The PDK used here is IHP SG13G2 with a modified .lib file: the timing, capacitance and power values were changed, while the .lef, .gds and wire RC files are unchanged. All results below are for the modified .lib, and differ from what the original PDK gives.

==> src/rtl/divider_iterative.sv <==
// Iterative restoring divider for DIV/DIVU/REM/REMU: one quotient bit per clock,
// start/ready handshake, synchronous flush and asynchronous reset.
module divider_iterative #(
    parameter int XLEN = 32
) (
    input  logic            clk,
    input  logic            rst,
    input  logic            startE,
    input  logic            flush,
    input  logic [1:0]      div_opcode,
    input  logic [XLEN-1:0] operand1,
    input  logic [XLEN-1:0] operand2,
    output logic [XLEN-1:0] result_divide,
    output logic            ready,
    output logic            busy,
    output logic [1:0]      dbg_state
);
    // Handshake: a start is accepted on a rising edge when the block is IDLE or DONE,
    // startE=1 and flush=0; ready then pulses for exactly one cycle with result_divide valid.
    localparam int CW = $clog2(XLEN);
    localparam logic [CW-1:0] LAST_STEP = CW'(XLEN - 1);

    typedef enum logic [1:0] {
        S_IDLE = 2'd0,
        S_CALC = 2'd1,
        S_FIX  = 2'd2,
        S_DONE = 2'd3
    } state_t;

    state_t          state_q, state_d;
    logic [1:0]      opcode_q, opcode_d;
    logic            q_neg_q, q_neg_d;
    logic            r_neg_q, r_neg_d;
    logic [XLEN-1:0] dvd_q, dvd_d;
    logic [XLEN-1:0] dsr_q, dsr_d;
    logic [XLEN-1:0] rem_q, rem_d;
    logic [XLEN-1:0] quo_q, quo_d;
    logic [CW-1:0]   count_q, count_d;
    logic [XLEN-1:0] result_q, result_d;
    logic            ready_q, ready_d;

    logic            accept, is_signed, a_neg, b_neg, div_zero, overflow, special;
    logic [XLEN-1:0] a_abs, b_abs, special_result, fix_result, rem_step;
    logic [XLEN:0]   rem_shift, diff;
    logic            take;

    always_comb begin
        accept    = (state_q == S_IDLE || state_q == S_DONE) && startE && !flush;
        is_signed = ~div_opcode[0];
        a_neg     = is_signed & operand1[XLEN-1];
        b_neg     = is_signed & operand2[XLEN-1];
        a_abs     = a_neg ? -operand1 : operand1;
        b_abs     = b_neg ? -operand2 : operand2;
        div_zero  = (operand2 == '0);
        overflow  = is_signed && (operand1 == {1'b1, {(XLEN-1){1'b0}}}) && (operand2 == '1);
        special   = div_zero | overflow;
        // Overflow quotient equals the dividend itself (most negative value).
        if (div_zero) special_result = div_opcode[1] ? operand1 : '1;
        else          special_result = div_opcode[1] ? '0 : operand1;

        // 33-bit compare: the shifted remainder can exceed XLEN bits for large divisors.
        rem_shift = {rem_q, dvd_q[XLEN-1]};
        diff      = rem_shift - {1'b0, dsr_q};
        take      = ~diff[XLEN];
        rem_step  = take ? diff[XLEN-1:0] : rem_shift[XLEN-1:0];

        if (opcode_q[1]) fix_result = r_neg_q ? -rem_q : rem_q;
        else             fix_result = q_neg_q ? -quo_q : quo_q;
    end

    always_ff @(posedge clk or posedge rst) begin
        if (rst) begin
            state_q  <= S_IDLE;
            opcode_q <= '0;
            q_neg_q  <= 1'b0;
            r_neg_q  <= 1'b0;
            dvd_q    <= '0;
            dsr_q    <= '0;
            rem_q    <= '0;
            quo_q    <= '0;
            count_q  <= '0;
            result_q <= '0;
            ready_q  <= 1'b0;
        end else begin
            state_q  <= state_d;
            opcode_q <= opcode_d;
            q_neg_q  <= q_neg_d;
            r_neg_q  <= r_neg_d;
            dvd_q    <= dvd_d;
            dsr_q    <= dsr_d;
            rem_q    <= rem_d;
            quo_q    <= quo_d;
            count_q  <= count_d;
            result_q <= result_d;
            ready_q  <= ready_d;
        end
    end

    always_comb begin
        state_d = state_q;
        case (state_q)
            S_IDLE, S_DONE: begin
                if (accept)                  state_d = special ? S_DONE : S_CALC;
                else                         state_d = S_IDLE;
            end
            S_CALC: if (count_q == LAST_STEP) state_d = S_FIX;
            S_FIX:                           state_d = S_DONE;
            default:                         state_d = S_IDLE;
        endcase
        if (flush) state_d = S_IDLE;
    end

    always_comb begin
        opcode_d = opcode_q;
        q_neg_d  = q_neg_q;
        r_neg_d  = r_neg_q;
        dvd_d    = dvd_q;
        dsr_d    = dsr_q;
        rem_d    = rem_q;
        quo_d    = quo_q;
        count_d  = count_q;
        result_d = result_q;
        if (accept) begin
            opcode_d = div_opcode;
            q_neg_d  = a_neg ^ b_neg;
            r_neg_d  = a_neg;
            dvd_d    = a_abs;
            dsr_d    = b_abs;
            rem_d    = '0;
            quo_d    = '0;
            count_d  = '0;
            if (special) result_d = special_result;
        end else if (!flush && state_q == S_CALC) begin
            dvd_d   = dvd_q << 1;
            rem_d   = rem_step;
            quo_d   = {quo_q[XLEN-2:0], take};
            count_d = count_q + 1'b1;
        end else if (!flush && state_q == S_FIX) begin
            result_d = fix_result;
        end
    end

    always_comb begin
        ready_d       = (state_d == S_DONE);
        ready         = ready_q;
        busy          = (state_q == S_CALC) || (state_q == S_FIX);
        result_divide = result_q;
        dbg_state     = state_q;
    end
endmodule

==> config.mk <==
export PLATFORM = ihp-sg13g2
export DESIGN_NAME = divider_iterative
export DESIGN_NICKNAME = d
export VERILOG_FILES = /design/src/rtl/divider_iterative.sv
export SDC_FILE = /design/constraint.sdc
export NUM_CORES = 1
export LEC_CHECK = 0
export ABC_AREA = 1
export BUFFER_PORTS_ARGS = -buffer_cell sg13g2_buf_2
export CORE_MARGIN = 20
export CORE_UTILIZATION = 30
export CTS_CLUSTER_DIAMETER = 50
export CTS_CLUSTER_SIZE = 8
export DETAILED_ROUTE_END_ITERATION = 7
export LIB_FILES = /design/modified/sg13g2_stdcell_typ_1p20V_25C.lib
export PLACE_DENSITY_LB_ADDON = 0.05
export SLEW_MARGIN = 5
export SYNTH_ARGS = -nofsm -noshare
export SYNTH_HDL_FRONTEND = slang
export SYNTH_SLANG_ARGS = --single-unit
export TNS_END_PERCENT = 100
==> constraint.sdc <==
create_clock -name clk -period 4.3 [get_ports clk]
set_input_delay 0.645 -clock clk [delete_from_list [all_inputs] [get_ports clk]]
set_output_delay 0.645 -clock clk [all_outputs]
set_load 0.005 [all_outputs]
==> ihp-sg13g2_excerpts/config.mk <==
# Some lines of ihp-sg13g2/config.mk
# The design's config.mk overrides what is set with ?=.
export DONT_USE_CELLS += \
sg13g2_lgcp_1 \
sg13g2_sighold \
sg13g2_slgcp_1 \
sg13g2_dfrbp_2
export CORE_MARGIN ?= 17.5
export PLACE_DENSITY ?= 0.65
export MIN_ROUTING_LAYER    ?= Metal2
export MAX_ROUTING_LAYER    ?= Metal5
==> ihp-sg13g2_excerpts/tech.lef <==
# Some lines of ihp-sg13g2/lef/sg13g2_tech.lef
LAYER Metal2
  TYPE ROUTING ;
  DIRECTION VERTICAL ;
  PITCH 0.48 ;
  WIDTH 0.20 ;
END Metal2
LAYER Metal3
  TYPE ROUTING ;
  DIRECTION HORIZONTAL ;
  PITCH 0.42 ;
  WIDTH 0.20 ;
END Metal3
LAYER Metal4
  TYPE ROUTING ;
  DIRECTION VERTICAL ;
  PITCH 0.48 ;
  WIDTH 0.20 ;
END Metal4
LAYER Metal5
  TYPE ROUTING ;
  DIRECTION HORIZONTAL ;
  PITCH 0.42 ;
  WIDTH 0.20 ;
END Metal5
# Some lines of ihp-sg13g2/lef/sg13g2_stdcell.lef
SITE CoreSite
  CLASS CORE ;
  SIZE 0.48 BY 3.78 ;
END CoreSite
==> ihp-sg13g2_excerpts/setRC.tcl <==
# Some lines of ihp-sg13g2/setRC.tcl
# Resistance in kohm and capacitance in pF, per um of wire. Final timing uses extracted values instead.
set_layer_rc -layer Metal2 -resistance 2.53519E-03 -capacitance 1.69121E-04
set_layer_rc -layer Metal3 -resistance 1.54329E-03 -capacitance 1.82832E-04
set_layer_rc -layer Metal4 -resistance 6.31424E-04 -capacitance 1.66454E-04
set_layer_rc -layer Metal5 -resistance 6.84051E-04 -capacitance 8.57431E-05
set_wire_rc -signal -resistance 2.07259E-03 -capacitance 1.73072E-04
set_wire_rc -clock -resistance 2.48603E-03 -capacitance 1.44812E-04
==> ihp-sg13g2_excerpts/modified/cells.lib <==
/* Modified .lib (not the original IHP SG13G2 values) */
/* An excerpt, not the whole library; the values are the modified ones that the flow read. Cells:
   for some kinds of gate, the type with the most instances after synthesis of the first run. It
   also covers part of the worst setup path after layout of the first run. Some of that path's arcs
   have their delay table, with only the index points near the path's slews and loads. Where several
   tables fit an arc's edges, the slowest sets its delay; tables that set no delay on this path are
   left out. Further tables are examples, with their first few index points only. Other cells,
   attributes and tables are omitted. */
/* /design/modified/sg13g2_stdcell_typ_1p20V_25C.lib (modified) */
library (sg13g2_stdcell_typ_1p20V_25C) {
  delay_model : table_lookup;
  capacitive_load_unit (1,pf);
  leakage_power_unit : "1pW";
  time_unit : "1ns";
  voltage_unit : "1V";
  nom_voltage : 1.2;
  power_lut_template (POWER_7x7ds1) {
    variable_1 : input_transition_time;
    variable_2 : total_output_net_capacitance;
  }
  lu_table_template (TIMING_DELAY_7x7ds1) {
    variable_1 : input_net_transition;
    variable_2 : total_output_net_capacitance;
  }
  power_lut_template (passive_POWER_7x1ds1) {
    variable_1 : input_transition_time;
  }
  cell (sg13g2_a21oi_1) {
    area : 9.072;
    cell_leakage_power : 132.793;
    pin (Y) {
      direction : "output";
      function : "!((A1*A2)+B1)";
      internal_power () {
        related_pin : "B1";
        rise_power (POWER_7x7ds1) {
          index_1 ("0.0186, 0.0966, 0.174");
          index_2 ("0.001, 0.0234");
          values ( \
            "0.00235911, 0.00282981", \
            "0.00229658, 0.00256801", \
            "0.00245858, 0.00248748" \
          );
        }
      }
    }
    pin (A1) {
      direction : "input";
      capacitance : 0.00316462;
    }
    pin (A2) {
      direction : "input";
      capacitance : 0.00320196;
    }
    pin (B1) {
      direction : "input";
      capacitance : 0.0030222;
    }
  }
  cell (sg13g2_a21oi_2) {
    area : 14.5152;
    pin (Y) {
      direction : "output";
      function : "!((A1*A2)+B1)";
      timing () {
        related_pin : "B1";
        timing_sense : negative_unate;
        timing_type : combinational;
        when : "(A1 * !A2)";
        cell_fall (TIMING_DELAY_7x7ds1) {
          index_1 ("0.3294, 0.6408");
          index_2 ("0.001, 0.0468, 0.078");
          values ( \
            "0.0548081, 0.181124, 0.231055", \
            "0.0695034, 0.247622, 0.315858" \
          );
        }
      }
    }
    pin (A1) {
      direction : "input";
      capacitance : 0.00610369;
    }
    pin (A2) {
      direction : "input";
      capacitance : 0.00638429;
    }
    pin (B1) {
      direction : "input";
      capacitance : 0.00592212;
    }
  }
  cell (sg13g2_and2_1) {
    area : 9.072;
    cell_leakage_power : 163.756;
    pin (X) {
      direction : "output";
      function : "(A*B)";
      timing () {
        related_pin : "A";
        timing_sense : positive_unate;
        timing_type : combinational;
        cell_rise (TIMING_DELAY_7x7ds1) {
          index_1 ("0.0186, 0.0966, 0.174");
          index_2 ("0.001, 0.0234");
          values ( \
            "0.0358006, 0.0729443", \
            "0.0531831, 0.0908523", \
            "0.0645899, 0.102705" \
          );
        }
      }
    }
    pin (A) {
      direction : "input";
      capacitance : 0.00261884;
    }
    pin (B) {
      direction : "input";
      capacitance : 0.0026122;
    }
  }
  cell (sg13g2_buf_1) {
    area : 7.2576;
    cell_leakage_power : 176.507;
    pin (X) {
      direction : "output";
      function : "A";
      timing () {
        related_pin : "A";
        timing_sense : positive_unate;
        timing_type : combinational;
        cell_fall (TIMING_DELAY_7x7ds1) {
          index_1 ("0.0186, 0.0966, 0.174, 0.3294");
          index_2 ("0.039, 0.0648, 0.108");
          values ( \
            "0.0856644, 0.120101, 0.177688", \
            "0.106251, 0.140715, 0.198309", \
            "0.119113, 0.153669, 0.21124", \
            "0.137731, 0.172325, 0.229915" \
          );
        }
      }
    }
    pin (A) {
      direction : "input";
      capacitance : 0.00319138;
    }
  }
  cell (sg13g2_dfrbpq_1) {
    area : 48.9888;
    cell_leakage_power : 587.093;
    pin (Q) {
      direction : "output";
      function : "IQ";
      timing () {
        related_pin : "CLK";
        timing_sense : non_unate;
        timing_type : rising_edge;
        cell_rise (TIMING_DELAY_7x7ds1) {
          index_1 ("0.0186, 0.0966, 0.174");
          index_2 ("0.001, 0.0234, 0.039");
          values ( \
            "0.157875, 0.223772, 0.267521", \
            "0.195822, 0.262299, 0.306165", \
            "0.221748, 0.288102, 0.331958" \
          );
        }
      }
    }
    pin (CLK) {
      direction : "input";
      capacitance : 0.00315744;
      internal_power () {
        rise_power (passive_POWER_7x1ds1) {
          index_1 ("0.0186, 0.0966, 0.174");
          values ( \
            "0.00729089, 0.00703593, 0.00705335" \
          );
        }
      }
    }
    pin (D) {
      direction : "input";
      capacitance : 0.00161837;
    }
    pin (RESET_B) {
      direction : "input";
      capacitance : 0.00579879;
    }
    ff (IQ,IQN) {
      clear : "RESET_B'";
      clocked_on : "CLK";
      next_state : "D";
    }
  }
  cell (sg13g2_inv_1) {
    area : 5.4432;
    cell_leakage_power : 63.6332;
    pin (Y) {
      direction : "output";
      function : "!(A)";
      timing () {
        related_pin : "A";
        timing_sense : negative_unate;
        timing_type : combinational;
        cell_fall (TIMING_DELAY_7x7ds1) {
          index_1 ("0.0186, 0.0966");
          index_2 ("0.001, 0.0234");
          values ( \
            "0.0155094, 0.0562756", \
            "0.0309537, 0.091923" \
          );
        }
      }
    }
    pin (A) {
      direction : "input";
      capacitance : 0.0029248;
    }
  }
  cell (sg13g2_mux2_1) {
    area : 18.144;
    cell_leakage_power : 221.705;
    pin (X) {
      direction : "output";
      function : "(!S*A0)+(S*A1)";
      timing () {
        related_pin : "A0";
        timing_sense : positive_unate;
        timing_type : combinational;
        cell_rise (TIMING_DELAY_7x7ds1) {
          index_1 ("0.0186, 0.0966");
          index_2 ("0.001, 0.0234, 0.039");
          values ( \
            "0.0769849, 0.1458, 0.189055", \
            "0.111591, 0.18073, 0.22408" \
          );
        }
      }
    }
    pin (A0) {
      direction : "input";
      capacitance : 0.00266933;
    }
    pin (A1) {
      direction : "input";
      capacitance : 0.00276923;
    }
    pin (S) {
      direction : "input";
      capacitance : 0.0048483;
    }
  }
  cell (sg13g2_nand3_1) {
    area : 9.072;
    cell_leakage_power : 78.4663;
    pin (Y) {
      direction : "output";
      function : "!(A*B*C)";
      timing () {
        related_pin : "A";
        timing_sense : negative_unate;
        timing_type : combinational;
        cell_rise (TIMING_DELAY_7x7ds1) {
          index_1 ("0.0186, 0.0966, 0.174");
          index_2 ("0.001, 0.0234");
          values ( \
            "0.0258748, 0.0902811", \
            "0.0497871, 0.133692", \
            "0.0616529, 0.168188" \
          );
        }
      }
    }
    pin (A) {
      direction : "input";
      capacitance : 0.00316775;
    }
    pin (B) {
      direction : "input";
      capacitance : 0.00331044;
    }
    pin (C) {
      direction : "input";
      capacitance : 0.00327709;
    }
  }
  cell (sg13g2_nor2_1) {
    area : 7.2576;
    cell_leakage_power : 149.262;
    pin (Y) {
      direction : "output";
      function : "!(A+B)";
      internal_power () {
        related_pin : "B";
        rise_power (POWER_7x7ds1) {
          index_1 ("0.0186, 0.0966, 0.174");
          index_2 ("0.001, 0.0234, 0.039");
          values ( \
            "0.00186792, 0.00221729, 0.00221939", \
            "0.00179816, 0.00200548, 0.00203518", \
            "0.00192702, 0.00198698, 0.00200291" \
          );
        }
      }
    }
    pin (A) {
      direction : "input";
      capacitance : 0.00310149;
    }
    pin (B) {
      direction : "input";
      capacitance : 0.00297744;
    }
  }
  cell (sg13g2_nor3_2) {
    area : 16.3296;
    pin (Y) {
      direction : "output";
      function : "!(A+B+C)";
      timing () {
        related_pin : "C";
        timing_sense : negative_unate;
        timing_type : combinational;
        cell_rise (TIMING_DELAY_7x7ds1) {
          index_1 ("0.0186, 0.0966, 0.174");
          index_2 ("0.001, 0.0468");
          values ( \
            "0.0263898, 0.14451", \
            "0.0396306, 0.161218", \
            "0.0477609, 0.178665" \
          );
        }
      }
    }
    pin (A) {
      direction : "input";
      capacitance : 0.00587488;
    }
    pin (B) {
      direction : "input";
      capacitance : 0.00586684;
    }
    pin (C) {
      direction : "input";
      capacitance : 0.00568329;
    }
  }
  cell (sg13g2_nor4_2) {
    area : 21.7728;
    pin (Y) {
      direction : "output";
      function : "!(A+B+C+D)";
      timing () {
        related_pin : "D";
        timing_sense : negative_unate;
        timing_type : combinational;
        cell_rise (TIMING_DELAY_7x7ds1) {
          index_1 ("0.0186, 0.0966");
          index_2 ("0.0468, 0.078");
          values ( \
            "0.193751, 0.299036", \
            "0.208353, 0.314045" \
          );
        }
      }
    }
    pin (A) {
      direction : "input";
      capacitance : 0.00587406;
    }
    pin (B) {
      direction : "input";
      capacitance : 0.0058315;
    }
    pin (C) {
      direction : "input";
      capacitance : 0.0057855;
    }
    pin (D) {
      direction : "input";
      capacitance : 0.00564465;
    }
  }
  cell (sg13g2_o21ai_1) {
    area : 9.072;
    cell_leakage_power : 196.292;
    pin (Y) {
      direction : "output";
      function : "!((A1+A2)*B1)";
      timing () {
        related_pin : "A1";
        timing_sense : negative_unate;
        timing_type : combinational;
        cell_rise (TIMING_DELAY_7x7ds1) {
          index_1 ("0.0186, 0.0966");
          index_2 ("0.001, 0.0234, 0.039");
          values ( \
            "0.0407733, 0.136412, 0.2019", \
            "0.0581625, 0.15618, 0.22184" \
          );
        }
      }
    }
    pin (A1) {
      direction : "input";
      capacitance : 0.0034727;
    }
    pin (A2) {
      direction : "input";
      capacitance : 0.00344082;
    }
    pin (B1) {
      direction : "input";
      capacitance : 0.00330592;
    }
  }
  cell (sg13g2_or2_1) {
    area : 9.072;
    cell_leakage_power : 151.661;
    pin (X) {
      direction : "output";
      function : "(A+B)";
      timing () {
        related_pin : "A";
        timing_sense : positive_unate;
        timing_type : combinational;
        cell_rise (TIMING_DELAY_7x7ds1) {
          index_1 ("0.0186, 0.0966, 0.174");
          index_2 ("0.001, 0.0234");
          values ( \
            "0.0349474, 0.0758514", \
            "0.0579888, 0.0992174", \
            "0.0728481, 0.114616" \
          );
        }
      }
    }
    pin (A) {
      direction : "input";
      capacitance : 0.00274031;
    }
    pin (B) {
      direction : "input";
      capacitance : 0.0025498;
    }
  }
  cell (sg13g2_xnor2_1) {
    area : 14.5152;
    cell_leakage_power : 319.418;
    pin (Y) {
      direction : "output";
      function : "!(A^B)";
      timing () {
        related_pin : "A";
        timing_sense : non_unate;
        timing_type : combinational;
        cell_rise (TIMING_DELAY_7x7ds1) {
          index_1 ("0.0186, 0.0966, 0.174");
          index_2 ("0.001, 0.0234, 0.039");
          values ( \
            "0.0516763, 0.177094, 0.26253", \
            "0.0778409, 0.207654, 0.293435", \
            "0.0940948, 0.234049, 0.320571" \
          );
        }
      }
    }
    pin (A) {
      direction : "input";
      capacitance : 0.00545314;
    }
    pin (B) {
      direction : "input";
      capacitance : 0.00493566;
    }
  }
}
(results with the modified .lib)
**Word-level counts from Yosys, hierarchy flattened**

Index checks and enable logic that the tools add are counted.

- Output and inout bits: 36
- Input port bits: 70
- Register bits after elaboration: 172
- Word-level logic and storage cells: 73

- Reduce and logical (&&, ||, !) cells: 15
- Mux-type cells: 26
- $add $sub $neg: 6
- Bitwise gates (word level): 6
- Eq/ne operators: 9

Operators by type and width:

| operator | count |
|---|---|
| 2-to-1 mux 32 bit | 19 |
| negator 32 bit | 4 |
| equality test 32 bit (second input constant) | 2 |
| subtractor 33 x 32 -> 33 bit | 1 |
| logical NOT 32 bit | 1 |
| 2-to-1 mux 5 bit | 2 |
| 2-to-1 mux 2 bit | 4 |
| equality test 2 bit (second input constant) | 3 |
| logical AND 1 bit | 6 |
| one-hot mux 2 bit (3 select lines) | 1 |
| adder 5 x 1 -> 5 bit (second input constant) | 1 |
| equality test 5 bit (second input constant) | 1 |
| nonzero test 2 bit | 2 |
| AND reduction 3 bit | 1 |
| AND 1 bit | 2 |
| equality test 2 x 1 -> 1 bit (second input constant) | 1 |
| logical NOT 2 bit | 1 |
| logical OR 1 bit | 2 |
| inequality test 2 x 1 -> 1 bit (second input constant) | 1 |
| inequality test 2 bit (second input constant) | 1 |
| NOT 1 bit | 2 |
| OR reduction 2 bit | 1 |
| logical NOT 1 bit | 1 |
| bitwise OR 1 bit | 1 |
| XOR 1 bit | 1 |

**Logic depth before layout (Yosys ltp)**

Gate-level depths: netlist of the first run.

- Depth in word-level cells: 9
- Mapped depth: 47
- Mapped depth without buffers: 44

**Worst setup path after synthesis of the first run**

Ideal clock, no wire load.

- Path type: input to register
- Start: input port operand2[1]
- End: register result_q[0] (netlist: result_divide[0])
- Library setup time: 0.120 ns
- Slack: 1.869 ns
- Cell stages on the path: 47
- Path buffers: 3
- Arrival: 2.310 ns
- Required time: 4.180 ns
- Path through: nor3_2 inv_1 nor3_2 inv_2 nor2_2 inv_1 nor3_2 inv_2 nor2_2 inv_1 nor3_2 inv_2 nor2_2 inv_1 nor3_2 inv_2 nor2_2 inv_2 [11 not listed] inv_2 nor3_2 inv_2 nor2_2 inv_2 nor3_2 inv_4 nor4_2 buf_8 a21oi_2 nor2_2 nor3_2 nor2_2 inv_4 buf_16 buf_16 nor3_2 a21oi_2

- Cells in the longest elaborated chain, start to end: 5
- Elaborated cells between the ends (all ways): 9
- Those cells by class: eq/ne (2); mux (3); bitwise (1); reduce/logical (3)

RTL lines:

| element | line | source |
|---|---|---|
| from (decl) | 12 | `input logic [XLEN-1:0] operand2,` |
| equality test 32 bit | 55 | `overflow = is_signed && (operand1 == {1'b1, {(XLEN-1){1'b0}}}) && (operand2 == '1);` |
| logical AND 1 bit | 55 |  |
| bitwise OR 1 bit | 56 | `special = div_zero \| overflow;` |
| inequality test 2 x 1 -> 1 bit (no line) | -- |  |
| AND reduction 3 bit (no line) | -- |  |
| to (signal assigned) | 94 | `result_q <= result_d;` |
| to (decl) | 39 | `logic [XLEN-1:0] result_q, result_d;` |

Several ways; a longest one is shown, not always the timed one. The select of a mux whose other input is x is not followed.
A chain may end at the register's enable or synchronous reset.

**Worst setup path after layout of the first run**

- Start: input port operand2[1]
- End: register result_q[19] (netlist: result_divide[19])

Same word-level chain as after synthesis.

**Cells and area after synthesis of the first run, for the excerpt's cell types**

Instances and area:

| cell type | count | total area (um^2) |
|---|---|---|
| nor2_1 | 440 | 3193.3 |
| inv_1 | 239 | 1300.9 |
| a21oi_1 | 221 | 2004.9 |
| dfrbpq_1 | 171 | 8377.1 |
| o21ai_1 | 155 | 1406.2 |
| buf_1 | 54 | 391.9 |
| xnor2_1 | 50 | 725.8 |
| nor3_2 | 43 | 702.2 |
| a21oi_2 | 35 | 508.0 |
| and2_1 | 23 | 208.7 |
| nand3_1 | 9 | 81.6 |
| nor4_2 | 5 | 108.9 |
| mux2_1 | 1 | 18.1 |
| or2_1 | 1 | 9.1 |
| types not in the excerpt (20) | 467 | 5406.8 |
| all cells | 1914 | 24443.4 |

**Worst setup path after layout of the first run, arc by arc**

Extracted parasitics: loads include the wires, and delays are computed at the effective capacitance, not at the whole load.

- Path type: input to register
- Input arrival: 0.6450 ns

Arcs:

| cell type | pins | edge in and out | wire delay to the input (ns) | input slew (ns) | load (pF) | cell delay (ns) |
|---|---|---|---|---|---|---|
| buf_2 | A to X | fall to fall | 0.0001 | 0.0002 | 0.0266 | 0.0518 |
| nor3_2 | A to Y | fall to rise | 0.0002 | 0.0313 | 0.0133 | 0.0735 |
| inv_1 | A to Y | rise to fall | 0.0002 | 0.0656 | 0.0087 | 0.0429 |
| nor3_2 | C to Y | fall to rise | 0.0001 | 0.0316 | 0.0122 | 0.0576 |
| inv_2 | A to Y | rise to fall | 0.0002 | 0.0621 | 0.0062 | 0.0270 |
| nor2_2 | B to Y | fall to rise | 0.0000 | 0.0176 | 0.0126 | 0.0376 |
| inv_1 | A to Y | rise to fall | 0.0001 | 0.0382 | 0.0060 | 0.0296 |
| nor3_2 | C to Y | fall to rise | 0.0000 | 0.0214 | 0.0101 | 0.0504 |
| inv_2 | A to Y | rise to fall | 0.0000 | 0.0548 | 0.0060 | 0.0254 |
| nor2_2 | B to Y | fall to rise | 0.0000 | 0.0165 | 0.0154 | 0.0421 |
| inv_1 | A to Y | rise to fall | 0.0003 | 0.0446 | 0.0062 | 0.0316 |
| nor3_2 | C to Y | fall to rise | 0.0000 | 0.0227 | 0.0111 | 0.0532 |
| [23 not listed] | -- | -- | -- | -- | -- | -- |
| nor3_2 | C to Y | fall to rise | 0.0001 | 0.0152 | 0.0244 | 0.0858 |
| inv_4 | A to Y | rise to fall | 0.0007 | 0.1030 | 0.0103 | 0.0323 |
| nor4_2 | D to Y | fall to rise | 0.0001 | 0.0214 | 0.0712 | 0.2732 |
| a21oi_2 | B1 to Y | rise to fall | 0.0061 | 0.3606 | 0.0109 | 0.0847 |
| nor2_2 | B to Y | fall to rise | 0.0002 | 0.0818 | 0.0076 | 0.0404 |
| nor3_2 | C to Y | rise to fall | 0.0001 | 0.0368 | 0.0096 | 0.0216 |
| nor2_2 | B to Y | fall to rise | 0.0001 | 0.0236 | 0.0229 | 0.0567 |
| inv_4 | A to Y | rise to fall | 0.0003 | 0.0627 | 0.0409 | 0.0438 |
| buf_1 | A to X | fall to fall | 0.0004 | 0.0348 | 0.0466 | 0.0989 |
| buf_1 | A to X | fall to fall | 0.0024 | 0.0896 | 0.0534 | 0.1231 |
| buf_1 | A to X | fall to fall | 0.0010 | 0.1019 | 0.0574 | 0.1313 |
| a21oi_2 | A2 to Y | fall to rise | 0.0007 | 0.1090 | 0.0038 | 0.0791 |

- Arrival: 3.0550 ns
- Required time: 4.3641 ns
- Slack: 1.3091 ns

(results with the modified .lib)
==> flow_summary.yaml, run 1 <==
critical_path:
  arrival_ns: 3.05
  end_kind: "flip-flop"
  critical_path.max_fanout: 8
  path_class: "in -> reg"
  critPathRequiredTime_ns: 4.36
  slowest_stage: "nor4_2"
  max_stage_delay_ns: 0.27
  rrSetupSlack_ns: 1.81
  worst-path-buf-inv: 23
  startpoint_type: "input port"
  crit_family: "simple AND/OR/NAND/NOR gates"
  path_common_cell: "inv_2"
grt:
  overflow: 0
  grt_pass1_vias: 12650
  grt_max_degree: 17
  grt_util_all_layers_pct: 6.855
  grt_pass1_wl_microns: 85580
  antenna_found_initial: 0
timing:
  whs_ns: 0.2633
  hold_viol: 0
  setup-violations-final: 0
  fin_ws_ns: 1.309
  drv_fanout: 1
  final_max_slew_viol_count: 0
  fmax_mhz: 334.4
  grt_setup_unrepaired: "false"
  finClkSkew_ns: 0.004010
  final.setup.tns_ns: 0
  worst-slew-pin-transition_ns: 0.3792
  post-route-min-period_ns: 2.991
  min_period_over_period_pct: 69.56
  slew_headroom_pct: 84.88
cells_and_area:
  layout-drive-gt1-share_pct: 17.14
  area_growth_pct: 10.54
  fin_util_pct: 33.88
  antenna_cells: 0
  nNetsFinal: 2179
place:
  dpl_worst_slack_ns: 1.056
  io_buffer_count: 105
  place.gp.congestion: 0.5009
  dp_hpwl_microns: 45660
die:
  start_util_pct: 30.65
  die_area_sq_um: 105900
  nWellTaps: 0
  pin_count: 106
  fp.dieH_microns: 325.4
  coreArea_sq_um: 79750
  die_w_microns: 325.4
  rows: 74
clock_network:
  cts_resized: 0
  tritoncts: "built"
  cts_buffers: 49
  path_clk_slew_ns: 0.01
  cts_hold_buffers: 0
  cts_setup_buffers: 0
  clock_latency_ns: 0.19
  clock-root-buffer: "buf_16"
  h-tree-depth: 5
  clockBufferDepth: 3
  cts_sinks: 171
run_status:
  violations: "max-fanout violations"
  status: "finished, violations left"
detailed_routing:
  wirelength_microns: 55590
  wl_per_cell_microns: 26.24
  post-route-drc-count: 0
  ant_nets: 0
  via_per_inst: 5.685
  drt-pass1-iter-count: 4
  drt_iter0_drc: 401
  num_vias: 12040
synthesis:
  synth.area.top_cells: "dfrbpq_1 34%, nor2_1 13%, a21oi_1 8.2%, o21ai_1 5.8%, inv_1 5.3%"
  yosys.area.top_type: "dfrbpq_1"
  synth.yosys.seq_area_share_pct: 34.27
  synth_top_area_share_pct: 34.27
  syn_nets: 1984
  yosys_warnings: 1
  syn_area_sq_um: 24440
  synth_cell_types: 34
  synth_seq_cells: 171
  avgSynthCellArea_sq_um: 12.77
  synthesis.instances: 1914
worst_hold_path:
  hp-class: "reg -> reg"
power_and_ir_drop:
  leakage_uw: 3.928
  ir_drop_mv: 2.310
  power.density_nw_per_um2: 211.3
flow_run:
  cap_viol_max_count: 0
registers in the layout, indices dropped and copies added, names as in the netlist:
signal         cells
count_q            5
dbg_state          2
dsr_q             32
dvd_q             32
opcode_q           1
q_neg_q            1
quo_q             32
r_neg_q            1
ready              1
rem_q             32
result_divide     32
placed cells by master, fill, tap and decap left out, types with 5 or more instances in the layout:
cell type  count
a21oi_1      221
buf_16        49
nor3_2        43
nand4_1        8
nand3_1        9
nor4_1         5
o21ai_1      155
xnor2_1       50
xor2_1        20
nand2_1        5
nor2_2        63
buf_1        158
a21o_1        27
a21oi_2       35
nor4_2         5
and2_1        23
dfrbpq_1     171
nor2_1       440
inv_1        239
inv_2         49
buf_2        105
nor2b_1       88
inv_4         12
nor3_1       122
worst min-delay path, stage by stage (launching register included):
cell	delay [ns]
dfrbpq_1	0.17
nor2_1	0.04
nor3_1	0.02
path summary, 6_finish.rpt:
check / start / endpoint / cells after the start
setup / recovery: operand2[1] / result_divide[19] / 47
hold / removal: count_q[4] / count_q[4] / 2
setup reg to reg: rem_q[0] / rem_q[20] / 44
hold reg to reg: count_q[4] / count_q[4] / 2
max in group asynchronous: rst / result_divide[14] / 7
min in group asynchronous: rst / rem_q[4] / 2
kinds of logic (layout without fill, tap and decap cells):
family          after synthesis  in the layout  share of synthesized area [%]
compound gates              442            442                          17.61
buf+inv                     408            612                          14.45
mux                           1              1                        0.07423
simple gates                822            822                          29.43
flops                       171            171                          34.27
xor+xnor                     70             70                          4.157
cell usage after synthesis, drive strengths merged:
library cell,count
a21o,27
dlygate4sd2,2
a22oi,4
xor2,20
mux2,1
nor2,503
and2,23
nand4,8
nand3b,4
nor3,165
nand3,9
xnor2,50
and3,3
nor2b,89
inv,300
nand2b,1
or2,1
buf,106
nor4,10
nand2,6
a21oi,256
o21ai,155
dfrbpq,171
routing by layer:
| metal | wire length, microns | GRT usage (%) | vias up |
|---|---|---|---|
| Metal1 | - | - | 6623 |
| Metal3 | 26210 | 11.92 | 96 |
| Metal4 | 587 | 0.03595 | 0 |
| Metal5 | 0 | 0 | - |
| Metal2 | 28790 | 15.83 | 5322 |
report_power, final:
group / switching, uW / total [uW] / internal, uW
Clock: 789 / 2040 / 1250
Combinational: 1150 / 1780 / 627
Sequential: 210 / 1900 / 1690
final cells by class:
type,instances,area (sq um)
Clock buffer,60,2302
Multi-Input combinational cell,1335,12530
Fill cell,5450,52730
Inverter,300,1787
Sequential cell,171,8377
Timing Repair Buffer,252,2019
metrics by stage:
stage / total power (uW) / instance area [sq um] / std cells
after floorplan: 3336 / 24440 / 1914
after global placement: 3715 / 24720 / 2058
after detailed placement: 3716 / 24720 / 2058
after CTS: 5795 / 27020 / 2118
after global routing: 6128 / 27020 / 2118
final: 5711 / 27020 / 2118
(Power assumes the default switching activity.)
==> inputs of run 2 (changes only) <==
- clock period: 4.3 -> 2.6 ns (I/O delays scaled with it)
(results with the modified .lib)
==> run 2 against run 1 <==
The flow still finishes with violations (max-fanout violations); sequential share of layout area is 0.28 points lower; setup slack worse by 1.0 ns; critical path depth is 5 lower; die area unchanged; combinational power grew 66%; largest power group unchanged.
==> flow_summary.yaml, run 2 (synthesized netlist as in run 1, its figures left out) <==
grt:
  grt_pass1_wl_microns: 86620
  grt_max_degree: 17
  overflow: 0
  grt_util_all_layers_pct: 6.934
  antenna_found_initial: 0
  grt_pass1_vias: 12800
detailed_routing:
  wl_per_cell_microns: 26.20
  wirelength_microns: 56010
  drt_iter0_drc: 375
  num_vias: 12100
  ant_nets: 0
  post-route-drc-count: 0
  drt-pass1-iter-count: 4
  via_per_inst: 5.660
timing:
  worst-slew-pin-transition_ns: 0.2016
  final_max_slew_viol_count: 0
  whs_ns: 0.2688
  slew_headroom_pct: 91.96
  grt_setup_unrepaired: "false"
  setup-violations-final: 0
  drv_fanout: 1
  post-route-min-period_ns: 2.325
  fin_ws_ns: 0.2753
  finClkSkew_ns: 0.007558
  min_period_over_period_pct: 89.41
  fmax_mhz: 430.2
  final.setup.tns_ns: 0
  hold_viol: 0
critical_path:
  reg2reg_depth: 42
  critPathRequiredTime_ns: 2.67
  max_stage_delay_ns: 0.21
  end_kind: "flip-flop"
  startpoint_type: "flip-flop"
  critical_path.max_fanout: 5
  path_common_cell: "inv_4"
  path_class: "reg -> reg"
  arrival_ns: 2.39
  slowest_stage: "dfrbpq_2"
cells_and_area:
  layout-drive-gt1-share_pct: 18.05
  ff_latch_area_sq_um: 8381
  layout_common_cells: "439 x nor2_1, 238 x inv_1, 221 x a21oi_1"
  multiInputGateArea_sq_um: 12540
  nNetsFinal: 2199
  layout_commonest_cell: "nor2_1"
  antenna_cells: 0
  final_cells: 2138
  num-fill-cells: 5470
  area_growth_pct: 11.58
worst_hold_path:
  min_path_cells: 2
  hp-class: "reg -> reg"
power_and_ir_drop:
  switchingPower_uw: 3578
  sequentialPowerShare_pct: 33.1
  p_clk_share_pct: 35.7
  p_comb_share_pct: 31.1
  leakage_uw: 3.914
  p_int_uw: 5903
  power.density_nw_per_um2: 347.8
  total_power_uw: 9485
  netSwitchingFraction_pct: 37.72
  ir_drop_mv: 5.678
clock_network:
  cts_sinks: 171
  clockBufferDepth: 3
  path_clk_slew_ns: 0.01
  h-tree-depth: 5
  cts_buffers: 49
  tritoncts: "built"
  clock_latency_ns: 0.19
  cts_setup_buffers: 0
  clock-root-buffer: "buf_16"
place:
  io_buffer_count: 105
  dp_cells: 2078
  dpl_worst_slack_ns: 0.05802
  dp_hpwl_microns: 46110
  place.gp.congestion: 0.5018
die:
  fp.dieH_microns: 325.4
  start_util_pct: 30.65
  rows: 74
  die_area_sq_um: 105900
  coreArea_sq_um: 79750
  nWellTaps: 0
  die_w_microns: 325.4
  pin_count: 106
run_status:
  violations: "max-fanout violations"
  status: "finished, violations left"
flow_run:
  cap_viol_max_count: 0
## run 2: stage by stage
| step | instance area [sq um] | utilization [%] |
|---|---|---|
| 2_1_floorplan | 24450 | - |
| 3_3_place_gp | 24960 | 31.30 |
| 3_5_place_dp | 24960 | 31.30 |
| 4_1_cts | 27270 | 34.19 |
| 5_1_grt | 27270 | 34.20 |
| 6_report | 27270 | 34.20 |
## run 2: critical path: cells and delay by family, from the launching register on
kind / cells / cell delay (ns)
AOI/OAI and AO/OA: 4 / 0.23
DFF: 1 / 0.21
and+or+nand+nor: 20 / 1.22
buffers and inverters: 18 / 0.53
## run 2: timing repair
action / in CTS / in global routing
hold buffers: 0 / 0
gates resized for setup: 0 / 3
setup endpoints to repair: 0 / 28
## run 2: area by class of cell
cell class	count	area share (%)
multi-input cells	1335	45.97
flip-flops and latches	171	30.73
clock buffers	60	8.442
repair buffers	272	8.302
inverters	300	6.559
## run 2: power by group through the flow
stage	Sequential [uW]	Clock, uW	Combinational [uW]
5_1_grt	3220	3560	3400
6_report	3140	3390	2950
4_1_cts	3160	3440	3000
3_3_place_gp	3160	0	2980
3_5_place_dp	3170	0	2990
2_1_floorplan	3010	0	2500
## run 2: worst paths after layout
check                      slack (ns)                 to  startpoint
max in group asynchronous        1.56          dsr_q[23]         rst
min                              0.27         count_q[4]  count_q[4]
max reg2reg                      0.28  result_divide[31]    rem_q[0]
min reg2reg                      0.27         count_q[4]  count_q[4]
min in group asynchronous        0.59          quo_q[29]         rst
max                              0.28  result_divide[31]    rem_q[0]
## run 2: routing by layer
metal   track usage [%]  wire length [microns]  up-vias
Metal1                -                      -     6675
Metal2            16.13                  29350     5358
Metal3            11.98                  26200       69
Metal4         0.003995                    466        0
Metal5                0                      0        -
